[src/rtl/path_transition_ctrl_pkg.sv]
// path_test_pkg: shared state encoding, mode codes and width helper for path_transition_ctrl.
package path_test_pkg;
  typedef enum logic [2:0] {IDLE, SETTLE, LAUNCH, CAPTURE, NEXT, DONE} stateT;
  localparam logic [1:0] MODE_RISE = 2'd0;
  localparam logic [1:0] MODE_FALL = 2'd1;
  localparam logic [1:0] MODE_BOTH = 2'd2;
  function automatic int clogMin1(input int n);
    return (n > 1) ? $clog2(n) : 1;
  endfunction
endpackage

[src/rtl/path_transition_ctrl_if.sv]
// path_transition_ctrl_if: control, path fabric and result signals of the transition sequencer.
interface path_transition_ctrl_if #(parameter int NUM_PATHS = 4, parameter int CNT_W = 8);
  import path_test_pkg::*;
  localparam int SEL_W = clogMin1(NUM_PATHS);
  logic start;
  logic [1:0] mode;
  logic [NUM_PATHS-1:0] path_input;
  logic [NUM_PATHS-1:0] path_result;
  logic [SEL_W-1:0] path_sel;
  logic ld_reg;
  logic busy;
  logic fin;
  logic [NUM_PATHS-1:0] fail_mask;
  logic [NUM_PATHS*CNT_W-1:0] fail_cnt;
  modport master (output start, mode, path_result, input path_input, path_sel, ld_reg, busy, fin, fail_mask, fail_cnt);
  modport slave (input start, mode, path_result, output path_input, path_sel, ld_reg, busy, fin, fail_mask, fail_cnt);
endinterface

[src/rtl/path_transition_ctrl_sat_counter.sv]
// sat_counter: clearable up-counter that sticks at its all-ones value.
module sat_counter #(parameter int W = 8) (
  input  logic clk,
  input  logic rst_n,
  input  logic clr,
  input  logic en,
  output logic [W-1:0] cnt
);
  always_ff @(posedge clk or negedge rst_n)
    if (!rst_n) cnt <= '0;
    else if (clr) cnt <= '0;
    else if (en && !(&cnt)) cnt <= cnt + 1'b1;
endmodule

[src/rtl/path_transition_ctrl.sv]
// path_transition_ctrl: settle/launch/capture sequencer counting per-path transition fails.
// Define PRECHECK_EN to also check the settled value on the last SETTLE cycle.
module path_transition_ctrl import path_test_pkg::*; #(
  parameter int NUM_PATHS = 4,
  parameter int SETTLE_CYCLES = 2,
  parameter int REPEAT = 8,
  parameter int CNT_W = 8
) (
  input logic clk,
  input logic rst_n,
  path_transition_ctrl_if.slave bus
);
  localparam int SEL_W = clogMin1(NUM_PATHS);
  localparam int REP_W = clogMin1(REPEAT);
  localparam int SET_W = clogMin1(SETTLE_CYCLES);
  localparam logic [SEL_W-1:0] PATH_LAST = SEL_W'(NUM_PATHS - 1);
  localparam logic [REP_W-1:0] REP_LAST = REP_W'(REPEAT - 1);
  localparam logic [SET_W-1:0] SET_LAST = SET_W'(SETTLE_CYCLES - 1);
  stateT state;
  logic [SEL_W-1:0] path;
  logic [REP_W-1:0] rep;
  logic [SET_W-1:0] settleCnt;
  logic [1:0] modeQ;
  logic fallEdge;
  logic [NUM_PATHS-1:0] pathIn, mask;
  logic ld, busyQ, finQ, capFail, preFail, failHit, clr;
  function automatic logic [NUM_PATHS-1:0] drive(input logic [SEL_W-1:0] idx, input logic v);
    return NUM_PATHS'(v) << idx;
  endfunction
  // fallEdge doubles as the settle value; the launched value is its complement
  assign capFail = (state == CAPTURE) && (bus.path_result[path] !== ~fallEdge);
`ifdef PRECHECK_EN
  assign preFail = (state == SETTLE) && (settleCnt == SET_LAST) && (bus.path_result[path] !== fallEdge);
`else
  assign preFail = 1'b0;
`endif
  assign failHit = capFail || preFail;
  assign clr = (state == IDLE) && bus.start;
  always_ff @(posedge clk or negedge rst_n)
    if (!rst_n) begin
      state <= IDLE;
      path <= '0;
      rep <= '0;
      settleCnt <= '0;
      modeQ <= MODE_RISE;
      fallEdge <= 1'b0;
      pathIn <= '0;
      mask <= '0;
      ld <= 1'b0;
      busyQ <= 1'b0;
      finQ <= 1'b0;
    end else begin
      ld <= 1'b0;
      finQ <= 1'b0;
      if (clr) mask <= '0;
      else if (failHit) mask[path] <= 1'b1;
      case (state)
        IDLE: if (bus.start) begin
          modeQ <= (bus.mode == 2'd3) ? MODE_RISE : bus.mode;
          fallEdge <= bus.mode == MODE_FALL;
          path <= '0;
          rep <= '0;
          settleCnt <= '0;
          pathIn <= drive('0, bus.mode == MODE_FALL);
          busyQ <= 1'b1;
          state <= SETTLE;
        end
        SETTLE: if (settleCnt == SET_LAST) begin
          settleCnt <= '0;
          pathIn <= drive(path, ~fallEdge);
          state <= LAUNCH;
        end else settleCnt <= settleCnt + 1'b1;
        LAUNCH: begin
          ld <= 1'b1;
          state <= CAPTURE;
        end
        CAPTURE: state <= NEXT;
        NEXT: if (rep != REP_LAST) begin
          rep <= rep + 1'b1;
          pathIn <= drive(path, fallEdge);
          state <= SETTLE;
        end else if (modeQ == MODE_BOTH && !fallEdge) begin
          rep <= '0;
          fallEdge <= 1'b1;
          pathIn <= drive(path, 1'b1);
          state <= SETTLE;
        end else if (path != PATH_LAST) begin
          path <= path + 1'b1;
          rep <= '0;
          fallEdge <= modeQ == MODE_FALL;
          pathIn <= drive(path + 1'b1, modeQ == MODE_FALL);
          state <= SETTLE;
        end else begin
          path <= '0;
          rep <= '0;
          pathIn <= '0;
          busyQ <= 1'b0;
          finQ <= 1'b1;
          state <= DONE;
        end
        DONE: state <= IDLE;
        default: state <= IDLE;
      endcase
    end
  for (genvar i = 0; i < NUM_PATHS; i++) begin : g_cnt
    sat_counter #(.W(CNT_W)) u_cnt (
      .clk(clk),
      .rst_n(rst_n),
      .clr(clr),
      .en(failHit && (path == SEL_W'(i))),
      .cnt(bus.fail_cnt[i*CNT_W +: CNT_W])
    );
  end
  assign bus.path_input = pathIn;
  assign bus.path_sel = path;
  assign bus.ld_reg = ld;
  assign bus.busy = busyQ;
  assign bus.fin = finQ;
  assign bus.fail_mask = mask;
endmodule

[src/flat_wrapper.sv]
// flat-port wrapper written by rule: the top's interface ports become plain ports
module path_transition_ctrl_flat import path_test_pkg::*;
#(
  parameter int NUM_PATHS = 4,
  parameter int SETTLE_CYCLES = 2,
  parameter int REPEAT = 8,
  parameter int CNT_W = 8
)
  (clk, rst_n, bus_start, bus_mode, bus_path_result, bus_path_input, bus_path_sel, bus_ld_reg, bus_busy, bus_fin, bus_fail_mask, bus_fail_cnt);
  path_transition_ctrl_if #(.NUM_PATHS(NUM_PATHS), .CNT_W(CNT_W)) bus_i ();
  input logic clk;
  input logic rst_n;
  input wire logic [$bits(bus_i.start)-1:0] bus_start;
  input wire logic [$bits(bus_i.mode)-1:0] bus_mode;
  input wire logic [$bits(bus_i.path_result)-1:0] bus_path_result;
  output wire logic [$bits(bus_i.path_input)-1:0] bus_path_input;
  output wire logic [$bits(bus_i.path_sel)-1:0] bus_path_sel;
  output wire logic [$bits(bus_i.ld_reg)-1:0] bus_ld_reg;
  output wire logic [$bits(bus_i.busy)-1:0] bus_busy;
  output wire logic [$bits(bus_i.fin)-1:0] bus_fin;
  output wire logic [$bits(bus_i.fail_mask)-1:0] bus_fail_mask;
  output wire logic [$bits(bus_i.fail_cnt)-1:0] bus_fail_cnt;
  assign bus_i.start = bus_start;
  assign bus_i.mode = bus_mode;
  assign bus_i.path_result = bus_path_result;
  assign bus_path_input = bus_i.path_input;
  assign bus_path_sel = bus_i.path_sel;
  assign bus_ld_reg = bus_i.ld_reg;
  assign bus_busy = bus_i.busy;
  assign bus_fin = bus_i.fin;
  assign bus_fail_mask = bus_i.fail_mask;
  assign bus_fail_cnt = bus_i.fail_cnt;
  path_transition_ctrl #(.NUM_PATHS(NUM_PATHS), .SETTLE_CYCLES(SETTLE_CYCLES), .REPEAT(REPEAT), .CNT_W(CNT_W)) u_core (.clk(clk), .rst_n(rst_n), .bus(bus_i));
endmodule
[config.mk]
export PLATFORM = ihp-sg13g2
export DESIGN_NAME = path_transition_ctrl_flat
export DESIGN_NICKNAME = d
export VERILOG_FILES = /design/src/rtl/path_transition_ctrl_pkg.sv /design/src/rtl/path_transition_ctrl_if.sv /design/src/rtl/path_transition_ctrl_sat_counter.sv /design/src/rtl/path_transition_ctrl.sv /design/src/flat_wrapper.sv
export SDC_FILE = /design/constraint.sdc
export NUM_CORES = 1
export LEC_CHECK = 0
export ABC_AREA = 1
export BUFFER_PORTS_ARGS = -buffer_cell sg13g2_buf_1
export CAP_MARGIN = 30
export CORE_ASPECT_RATIO = 1.25
export CORE_MARGIN = 24
export CORE_UTILIZATION = 57
export CTS_CLUSTER_SIZE = 8
export DETAILED_ROUTE_END_ITERATION = 10
export PLACE_DENSITY = 0.82
export SLEW_MARGIN = 5
export SYNTH_ARGS = -nofsm -noshare
export SYNTH_HDL_FRONTEND = slang
export SYNTH_HIERARCHICAL = 1
export SYNTH_SLANG_ARGS = --single-unit
[constraint.sdc]
create_clock -name clk -period 1.8 [get_ports clk]
set_clock_uncertainty 0.15 [all_clocks]
set_input_delay 0.27 -clock clk [delete_from_list [all_inputs] [get_ports clk]]
set_output_delay 0.27 -clock clk [all_outputs]
set_load 0.1 [all_outputs]
==> results of run 1 <==
placed cells by master (no fill, tap or decap), drive strengths merged:
cell      n
a22oi     3
nand2b    8
inv      58
nand3b    1
o21ai    11
dfrbpq   55
xor2      4
nor2     40
a21oi    24
nor3     18
buf     102
nand3    53
nand4    25
a21o      1
nor2b     3
nand2    87
xnor2     4
worst min-delay path, stage by stage:
cell and delay (ns):
buf_1 0.06, nand3b_1 0.05, o21ai_1 0.04
how the worst max path moves through the flow:
stage / slack [ns] / to / start
3_5_place_dp: -0.02 / u_core/g_cnt[1].u_cnt/cnt[5]$_DFFE_PN0P_ / bus_path_result[3]
5_1_grt: 0.14 / u_core/g_cnt[2].u_cnt/cnt[4]$_DFFE_PN0P_ / u_core/bus.path_sel[1]$_DFFE_PN0P_
3_3_place_gp: 0.05 / u_core/g_cnt[1].u_cnt/cnt[5]$_DFFE_PN0P_ / bus_path_result[1]
4_1_cts: -0.02 / u_core/g_cnt[1].u_cnt/cnt[5]$_DFFE_PN0P_ / u_core/bus.path_sel[1]$_DFFE_PN0P_
2_1_floorplan: 0.14 / u_core/g_cnt[0].u_cnt/cnt[5]$_DFFE_PN0P_ / u_core/g_cnt[0].u_cnt/cnt[0]$_DFFE_PN0P_
6_report: 0.26 / u_core/g_cnt[0].u_cnt/cnt[3]$_DFFE_PN0P_ / u_core/bus.path_sel[1]$_DFFE_PN0P_
layout make-up:
cell class	count	area, um^2	area share [%]
flip-flops and latches	55	2700	42.0
multi-input cells	282	2570	40.0
repair buffers	87	642	9.99
inverters	57	336	5.22
clock buffers	15	174	2.71
clock inverters	1	5.44	0.0847
through the flow:
step,cells,area [um^2]
floorplan,401,5710
global placement,479,6210
detailed placement,479,6210
global route,497,6430
finish,497,6430
CTS,495,6390
what timing repair did:
item                                   CTS  global route
endpoints found under the hold margin    0             0
gates resized for setup                  0             4
cloned                                   0             0
pin swaps                                0             0
setup endpoints to repair                5            32
setup buffers                            0             2
kinds of logic after synthesis:
kind of cell | after synthesis | synth area share [%]
XOR/XNOR | 8 | 2.04
flip-flops | 55 | 47.2
buffers and inverters | 64 | 7.86
AND/OR/NAND/NOR | 235 | 36.5
AO/OA/AOI/OAI | 39 | 6.36
metal layers:
metal	routed length, um	GRT usage, %	part of all wire [%]
Metal4	500	0	4.6
Metal2	6160	19.6	56
Metal3	4250	9.46	39
Metal5	14	0	0.13
power breakdown:
group	total, mW	internal [mW]	switching [mW]
combinational	1.25	0.314	0.938
clock	0.484	0.224	0.260
sequential	2.05	1.94	0.118
total	3.79	2.47	1.32
==> reports/qor.yml, run 1 <==
status:
  status: "finished clean"
global_route:
  grt-ovfl-total: 0
  track_usage_pct: 6.96
  grt_first_pass_wirelength_um: 18100
  antenna_found_initial: 0
  grt_max_degree: 9
  grt_pass1_vias: 2913
synthesis:
  yosys.area.top_type: "dfrbpq_1"
  syn_area_um2: 5700
  synth_most_common_cell: "nand2_1"
  synthCells: 401
  synth_cell_type_count: 28
  syn_area_per_cell_um2: 14.2
  synthDominantCellAreaShare_pct: 47.2
  synthTopCellsByCount: "71 x nand2_1, 55 x dfrbpq_1, 53 x nand3_1"
  ys.flop_type: "dfrbpq_1"
  syn_nets: 410
  seq_area_frac_synth_pct: 47.2
  yosys_register_bits: 55
  ys_warn_count: 8
  synth_area_leaders: "dfrbpq_1 47%, nand2_1 9.0%, nand3_1 8.4%, inv_1 4.9%, nand4_1 4.8%"
layout:
  post-route-util_pct: 68.0
  diodes: 0
  synthToLayoutAreaGrowth_pct: 12.8
  top_register: "u_core/g_cnt.u_cnt/cnt"
  fin_nets: 501
  layout-drive-gt1-share_pct: 10.9
  largest_reg_flops: 32
  fill_cells: 499
routing:
  drt_iter0_markers: 144
  via_per_inst: 6.02
  vias: 2994
  wirelength_um: 10900
  drt-wirelength-per-cell_um: 22.0
  drc: 0
  ant_nets: 0
  dr.pass1.iters: 4
die:
  taps: 0
  die_w_um: 137
  rows: 28
  die_y_um: 160
  design.core.area_um2: 9450
  ioPinCount: 54
  die_area_um2: 22000
  start_util_pct: 60.3
cts:
  htree_levels: 3
  cts_sinks: 55
  clk_pin_slew_worst_paths_ns: 0.05
  numCtsBuffers: 9
  cts_tree: "built"
  clock_path_buffers: 2
  hold_buffers: 0
  clkLatencyLatePin_ns: 0.23
  cts-root-buf: "buf_4"
sta:
  hold_slack_ns: 0.0718
  slew_violations: 0
  hold_viol_final: 0
  rsz0062_at_grt: "false"
  setup_slack_ns: 0.260
  fmax_mhz: 649
  drv_fanout: 0
  slew-limit-headroom_pct: 82.3
  tightest_slew_ns: 0.444
  fin_crit_sh_pct: 85.6
  min_period_ns: 1.54
  fin_tns_setup_ns: 0
  setup_viol: 0
worst_setup_path:
  worstPathMaxFanout: 8
  end_kind: "flip-flop"
  path_buf_inv: 2
  max_stage_delay_ns: 0.25
  cp.depth: 11
  crit_required_ns: 1.76
  r2r-start: "u_core/bus.path_sel[1]$_DFFE_PN0P_"
  rrSetupSlack_ns: 0.26
  crit_chain: "nor2_2, nand2_1, nand2_2, nor2_2, nand2_2, nand3_1, buf_4, nor2_2, buf_1, nand4_1, nand2_1"
  rr_worst_depth: 11
  critPathArrivalTime_ns: 1.50
  cpMostUsedCell: "nor2_2"
  startpoint_type: "flip-flop"
  r2r_end: "u_core/g_cnt[0].u_cnt/cnt[3]$_DFFE_PN0P_"
  cp_slowest_cell: "dfrbpq_2"
  crit_type: "reg2reg"
  critical_path.top_delay_family: "simple AND/OR/NAND/NOR gates"
placement:
  gp_congestion: 0.517
  port-buffer-count: 53
  dp_hpwl_um: 8680
  post-place-ws_ns: -0.0215
worst_hold_path:
  min_to: "u_core/modeQ[1]$_DFFE_PN0P_"
  whs_path_depth: 3
  min_path_type: "in2reg"
  worstHoldStart: "bus_mode[1]"
pwr:
  finalPower_mw: 3.79
  leakage_nw: 212
  power_density_nw_per_um2: 589
  ir_worst_vdd_mv: 9.92
run:
  drv_cap: 0
Note: power is estimated with default switching activity, not from simulation.
==> run 2: changes to the inputs <==
==> constraint.sdc (replaced) <==
create_clock -name clk -period 1.8 [get_ports clk]
set_clock_uncertainty 0.15 [all_clocks]
set_input_delay 0.09 -clock clk [delete_from_list [all_inputs] [get_ports clk]]
set_output_delay 0.09 -clock clk [all_outputs]
set_load 0.1 [all_outputs]
==> reports/qor.yml, run 2 (synthesized netlist as in run 1, its figures left out) <==
routing:
  ant_nets: 0  # unchanged
  route.layer.metal2.wl_um: 6000  # -2.5%
  wirelength_um: 10700  # -1.8%
  via_per_inst: 5.94  # -1.4%
  dr_wl_metal3_um: 4390  # +3.4%
  wl_metal4_um: 327  # -35%
  drc: 0  # unchanged
  vias: 2951  # -1.4%
  drt-wirelength-per-cell_um: 21.6  # -1.8%
  drt_iter0_markers: 198  # +38%
  dr.pass1.iters: 4  # unchanged
cts:
  htree_levels: 3  # unchanged
  clkLatencyLatePin_ns: 0.24  # about the same
  cts_sinks: 55  # unchanged
  cts-root-buf: "buf_4"
  cts_tree: "built"
  clk_pin_slew_worst_paths_ns: 0.05  # about the same
  numCtsBuffers: 9  # unchanged
  clock_path_buffers: 2  # unchanged
pwr:
  leakage_nw: 212  # about the same
  p_sw_mw: 1.32  # about the same
  p_sw_share_pct: 34.6  # -0.14 points
  p_int_mw: 2.49  # +0.54%
  finalPower_mw: 3.80  # +0.32%
  power.share.clock_pct: 12.6  # -0.2 points
  seq_power_share_pct: 54.1  # about the same
  ir_worst_vdd_mv: 5.08  # -49%
  p_comb_share_pct: 33.3  # +0.3 points
  power_density_nw_per_um2: 586  # -0.58%
layout:
  synthToLayoutAreaGrowth_pct: 13.8
  fin_area_um2: 6490  # +0.90%
  fin_nets: 502  # +0.20%
  diodes: 0  # unchanged
  layout-drive-gt1-share_pct: 11.3  # +0.40 points
  final_cells: 497  # unchanged
  layout_commonest_cell: "buf_1"
  top_register: "u_core/g_cnt.u_cnt/cnt"
  mostFrequentLayoutCells: "83 x buf_1, 71 x nand2_1, 53 x nand3_1, 53 x dfrbpq_1, 52 x inv_1"
  largest_reg_flops: 32  # unchanged
worst_setup_path:
  worstPathMaxFanout: 8  # unchanged
  rrSetupSlack_ns: 0.12  # -0.14 ns
  r2r_end: "u_core/g_cnt[3].u_cnt/cnt[4]$_DFFE_PN0P_"
  critical_path.top_delay_family: "simple AND/OR/NAND/NOR gates"
  r2r-start: "u_core/bus.path_sel[1]$_DFFE_PN0P_"
  crit_chain: "buf_2, nand3_1, nand2_2, nor2_2, nand2_2, nand3_1, buf_1, nor2_2, nand2_2, nand2_2, nand2_1, nand2_1"
  cpMostUsedCell: "nand2_2"
  rr_worst_depth: 12  # +1
  end_kind: "flip-flop"
  path_buf_inv: 2  # unchanged
  max_stage_delay_ns: 0.27  # +0.02 ns
  cp.depth: 12  # +1
  critPathArrivalTime_ns: 1.65  # +0.15 ns
  crit_type: "reg2reg"
  crit_start: "u_core/bus.path_sel[1]$_DFFE_PN0P_"
  startpoint_type: "flip-flop"
  cp_slowest_cell: "dfrbpq_2"
  crit_required_ns: 1.77  # about the same
die:
  die_w_um: 137  # unchanged
  die_area_um2: 22000  # unchanged
  ioPinCount: 54  # unchanged
  rows: 28  # unchanged
  taps: 0  # unchanged
  design.core.area_um2: 9450  # unchanged
  die_y_um: 160  # unchanged
  start_util_pct: 60.3  # unchanged
run:
  drv_cap: 0  # unchanged
status:
  status: "finished clean"
global_route:
  grt_pass1_vias: 2829  # -2.9%
  grt-ovfl-total: 0  # unchanged
  track_usage_pct: 6.83  # -0.14 points
  antenna_found_initial: 0  # unchanged
  grt_first_pass_wirelength_um: 17400  # -3.4%
  grt_max_degree: 9  # unchanged
placement:
  post-place-ws_ns: -0.0586  # -0.0371 ns
  placed_cells: 475  # -0.84%
  port-buffer-count: 53  # unchanged
  placed_area_um2: 6210  # -0.15%
  dp_hpwl_um: 8330  # -4.1%
  gp_congestion: 0.521  # +0.83%
sta:
  setup_viol: 0  # unchanged
  rsz0062_at_grt: "false"
  slew-limit-headroom_pct: 82.4  # +0.12 points
  drv_fanout: 0  # unchanged
  min_period_ns: 1.68  # +0.136 ns
  fmax_mhz: 597  # -8.1%
  slew_violations: 0  # unchanged
  hold_viol_final: 0  # unchanged
  tightest_slew_ns: 0.441  # -0.00311 ns
  setup_slack_ns: 0.124  # -0.136 ns
  fin_crit_sh_pct: 93.1  # +7.5 points
worst_hold_path:
  min_to: "u_core/bus.path_input[0]$_DFFE_PN0P_"
  worstHoldStart: "u_core/bus.path_input[0]$_DFFE_PN0P_"
  whs_path_depth: 2  # -1
  min_path_type: "reg2reg"
run 2: cell count changes in the layout (fill, tap and decap cells not counted), sizes merged:
cell         delta
buf             -5
dlygate4sd3     +5
run 2: layout make-up:
class                           instances  area (um^2)
Fill cell                             482         2960
Sequential cell                        55         2700
Clock buffer                           14          167
Timing Repair Buffer                   88          708
Inverter                               57          336
Multi-Input combinational cell        282         2570
Clock inverter                          1         5.44
run 2: through the flow:
step                utilization (%)  TNS, ns  hold WS (ns)
CTS                            68.4   -0.389         0.146
detailed placement             65.7   -0.350         0.141
global placement               65.7        0         0.128
global route                   68.7        0         0.171
finish                         68.7        0         0.162
floorplan                         -        0        0.0370
run 2: worst max-delay path by stage:
stage                                                          end  slack [ns]
after floorplan           u_core/g_cnt[0].u_cnt/cnt[5]$_DFFE_PN0P_        0.14
after global placement    u_core/g_cnt[3].u_cnt/cnt[5]$_DFFE_PN0P_        0.05
after detailed placement  u_core/g_cnt[3].u_cnt/cnt[4]$_DFFE_PN0P_       -0.06
after CTS                 u_core/g_cnt[3].u_cnt/cnt[4]$_DFFE_PN0P_       -0.07
after global routing      u_core/g_cnt[3].u_cnt/cnt[4]$_DFFE_PN0P_       0.008
final                     u_core/g_cnt[3].u_cnt/cnt[4]$_DFFE_PN0P_        0.12
run 2: power by group through the flow:
stage	combinational, mW	sequential, mW	clock [mW]
after floorplan	0.640	2.40	0
after global placement	1.22	2.07	0
after detailed placement	1.24	2.08	0
after CTS	1.25	2.05	0.493
after global routing	1.39	2.07	0.535
final	1.27	2.06	0.479
run 2: layer usage:
| layer | global-route usage, % | vias up | share of wire (%) |
|---|---|---|---|
| Metal5 | 0 | - | 0 |
| Metal4 | 0 | 0 | 3.0 |
| Metal3 | 9.54 | 79 | 41 |
| Metal2 | 18.9 | 1308 | 56 |
| Metal1 | - | 1564 | - |
run 2: timing repair:
action	4_1_cts	5_1_grt
gates resized for setup	0	4
endpoints found under the hold margin	6	0
hold buffers	5	0
setup endpoints to repair	12	30
setup buffers	0	2
pin swaps	0	1
run 2: worst register-to-register path: stages (launching register included):
cell,delay (ns)
dfrbpq_2,0.27
buf_2,0.14
nand3_1,0.10
nand2_2,0.06
nor2_2,0.04
nand2_2,0.05
nand3_1,0.12
buf_1,0.14
nor2_2,0.16
nand2_2,0.16
nand2_2,0.06
nand2_1,0.07
nand2_1,0.04
==> run 3: changes to the inputs <==
--- a/config.mk
+++ b/config.mk
@@ -10,12 +10,11 @@
 export CAP_MARGIN = 30
 export CORE_ASPECT_RATIO = 1.25
 export CORE_MARGIN = 24
-export CORE_UTILIZATION = 57
+export CORE_UTILIZATION = 56
 export CTS_CLUSTER_SIZE = 8
 export DETAILED_ROUTE_END_ITERATION = 10
-export PLACE_DENSITY = 0.82
+export PLACE_DENSITY = 0.81
 export SLEW_MARGIN = 5
 export SYNTH_ARGS = -nofsm -noshare
 export SYNTH_HDL_FRONTEND = slang
-export SYNTH_HIERARCHICAL = 1
 export SYNTH_SLANG_ARGS = --single-unit
==> reports/qor.yml, run 3 <==
synthesis:
  synth_cell_type_count: 28  # unchanged
  ys_warn_count: 1  # -7
  syn_nets: 350  # -15%
  synth_comb_area_leader: "simple AND/OR/NAND/NOR gates"
  synthDominantCellAreaShare_pct: 51.6  # +4.3 points
  synthTopCellsByCount: "62 x nand2_1, 55 x dfrbpq_1, 44 x nand3_1"
  syn_area_per_cell_um2: 15.3  # +7.8%
  synth-compound-area-share_pct: 4.41  # -2.0 points
  muxShareOfSynthArea_pct: 0  # unchanged
  syn_area_um2: 5230  # -8.4%
  synth_area_leaders: "dfrbpq_1 52%, nand2_1 8.6%, nand3_1 7.6%, nand2_2 3.8%, inv_1 3.6%"
  synth_xor_area_share_pct: 3.33  # +1.3 points
  seq_area_frac_synth_pct: 51.6  # +4.3 points
  synthCells: 341  # -15%
  synth_most_common_cell: "nand2_1"
  ys.flop_type: "dfrbpq_1"
  yosys_register_bits: 55  # unchanged
  synthSimpleGateAreaFrac_pct: 35.3  # -1.2 points
  yosys.area.top_type: "dfrbpq_1"
routing:
  via_per_inst: 5.72  # -3.7%
  drt-wirelength-per-cell_um: 22.8  # +5.5%
  dr.pass1.iters: 4  # unchanged
  ant_nets: 0  # unchanged
  drc: 0  # unchanged
  drt_iter0_markers: 174  # -12%
  wirelength_um: 9580  # -11%
  vias: 2408  # -18%
pwr:
  ir_worst_vdd_mv: 4.82  # -5.3%
  leakage_nw: 213  # +0.63%
  power_density_nw_per_um2: 380  # -35%
global_route:
  grt_max_degree: 9  # unchanged
  grt_busiest_layer: "Metal2"
  antenna_found_initial: 0  # unchanged
  grt-ovfl-total: 0  # unchanged
  grt_pass1_vias: 2430  # -14%
  grtUsagemetal3_pct: 9.18  # -0.35 points
  track_usage_pct: 6.62  # -0.20 points
  grt_first_pass_wirelength_um: 15600  # -11%
  use_metal4_pct: 0  # unchanged
  gr-usage-metal2_pct: 18.4  # -0.55 points
die:
  design.core.area_um2: 8820  # -6.7%
  die_y_um: 156  # -2.4%
  die_area_um2: 21000  # -4.6%
  rows: 27  # -3.6%
  taps: 0  # unchanged
  die_w_um: 134  # -2.2%
  ioPinCount: 54  # unchanged
  start_util_pct: 59.3  # -1.1 points
worst_setup_path:
  crit_chain: "nor2_2, nand2_2, nand2_2, nor2_2, nor2_1, nor3_2, buf_1, nand4_1, nand2_1"
  max_stage_delay_ns: 0.29  # +0.02 ns
  path_buf_inv: 1  # -1
  worstPathMaxFanout: 7  # -1
  cp_slowest_cell: "dfrbpq_1"
  critical_path.top_delay_family: "simple AND/OR/NAND/NOR gates"
  crit_type: "reg2reg"
  end_kind: "flip-flop"
  crit_required_ns: 1.77  # about the same
  critPathArrivalTime_ns: 1.49  # -0.16 ns
  startpoint_type: "flip-flop"
layout:
  layout_commonest_cell: "buf_1"
  diodes: 0  # unchanged
  synthToLayoutAreaGrowth_pct: 12.5
  final_cells: 421  # -15%
  mostFrequentLayoutCells: "71 x buf_1, 62 x nand2_1, 55 x dfrbpq_1"
  top_register: "u_core.g_cnt.u_cnt.cnt"
  largest_reg_flops: 32  # unchanged
  fin_nets: 431  # -14%
  layout-drive-gt1-share_pct: 11.6  # +0.37 points
sta:
  setup_viol: 0  # unchanged
  min_period_ns: 1.53  # -0.150 ns
  fmax_mhz: 655  # +9.8%
  drv_fanout: 0  # unchanged
  fin_crit_sh_pct: 84.8  # -8.3 points
  rsz0062_at_grt: "false"
  slew_violations: 0  # unchanged
  hold_viol_final: 0  # unchanged
  slew-limit-headroom_pct: 82.3  # -0.14 points
  fin_tns_setup_ns: 0  # unchanged
  tightest_slew_ns: 0.444  # +0.00360 ns
cts:
  postCtsSetupRepairBufs: 0  # unchanged
  cts_sinks: 55  # unchanged
  htree_levels: 3  # unchanged
  cts-root-buf: "buf_4"
  cts_tree: "built"
  clkLatencyLatePin_ns: 0.23  # about the same
  clk_pin_slew_worst_paths_ns: 0.05  # about the same
  post_cts_resized: 0  # unchanged
  numCtsBuffers: 9  # unchanged
  clock_path_buffers: 2  # unchanged
placement:
  dp_hpwl_um: 7780  # -6.6%
  port-buffer-count: 53  # unchanged
  gp_congestion: 0.531  # +2.0%
  placed_cells: 409  # -14%
run:
  drv_cap: 0  # unchanged
status:
  status: "finished clean"
worst_hold_path:
  min_path_type: "in2reg"
[run 3: worst paths after layout]
check / startpoint / to / slack [ns] / cells past startpoint
setup / recovery: u_core.bus.path_sel[1]$_DFFE_PN0P_ / u_core.g_cnt[1].u_cnt.cnt[3]$_DFFE_PN0P_ / 0.27 / 9
hold / removal: bus_start / u_core.state[0]$_DFFE_PN0P_ / 0.03 / 3
setup reg to reg: u_core.bus.path_sel[1]$_DFFE_PN0P_ / u_core.g_cnt[1].u_cnt.cnt[3]$_DFFE_PN0P_ / 0.27 / 9
hold reg to reg: u_core.rep[2]$_DFFE_PN0P_ / u_core.rep[2]$_DFFE_PN0P_ / 0.16 / 2
max in group asynchronous: rst_n / u_core.g_cnt[3].u_cnt.cnt[1]$_DFFE_PN0P_ / 1.01 / 3
min in group asynchronous: rst_n / u_core.fallEdge$_DFFE_PN0P_ / 0.04 / 1
[run 3: what timing repair did]
item,4_1_cts,5_1_grt
endpoints found under the setup margin,0,0
hold endpoints to repair,2,0
hold buffers,2,0
[run 3: area by class of cell]
type	count	area, um^2
timing repair buffer	74	557
fill	424	2940
multi-input combinational	242	2250
clock buffer	9	131
clock inverter	1	5.44
sequential	55	2690
inverter	40	241
[run 3: routing by layer]
| metal | wire length, um | share of wire, % | up-vias |
|---|---|---|---|
| Metal5 | 0 | 0 | - |
| Metal4 | 166 | 1.7 | 0 |
| Metal3 | 3860 | 40 | 28 |
| Metal2 | 5550 | 58 | 1058 |
| Metal1 | - | - | 1322 |
[run 3: stage by stage]
step	area (um^2)	setup WS, ns	total power [mW]	hold slack (ns)	utilization (%)
floorplan	5230	0.124	1.78	0.0370	-
global placement	5710	0.324	1.82	0.130	64.8
detailed placement	5710	0.292	1.82	0.144	64.8
CTS	5880	0.275	2.25	0.0243	66.7
global route	5880	0.123	2.30	0.0323	66.7
finish	5880	0.274	2.23	0.0330	66.7
[run 3: logic make-up (layout without fill, tap and decap cells)]
logic type                Yosys count  count (layout)
buffers and inverters              44             124
and+or+nand+nor                   206             206
AOI/OAI and AO/OA                  24              24
DFF                                55              55
xor gates and xnor gates           12              12
[run 3: where the power goes]
part | internal, mW | total [mW] | switching (mW)
clock network | 0.186 | 0.435 | 0.248
registers | 1.64 | 1.65 | 0.0145
logic | 0.0346 | 0.144 | 0.109
total | 1.86 | 2.23 | 0.372
[run 3: tightest hold or removal path: stages]
cell	delay, ns
buf_1	0.05
nand3b_1	0.10
a21o_1	0.12
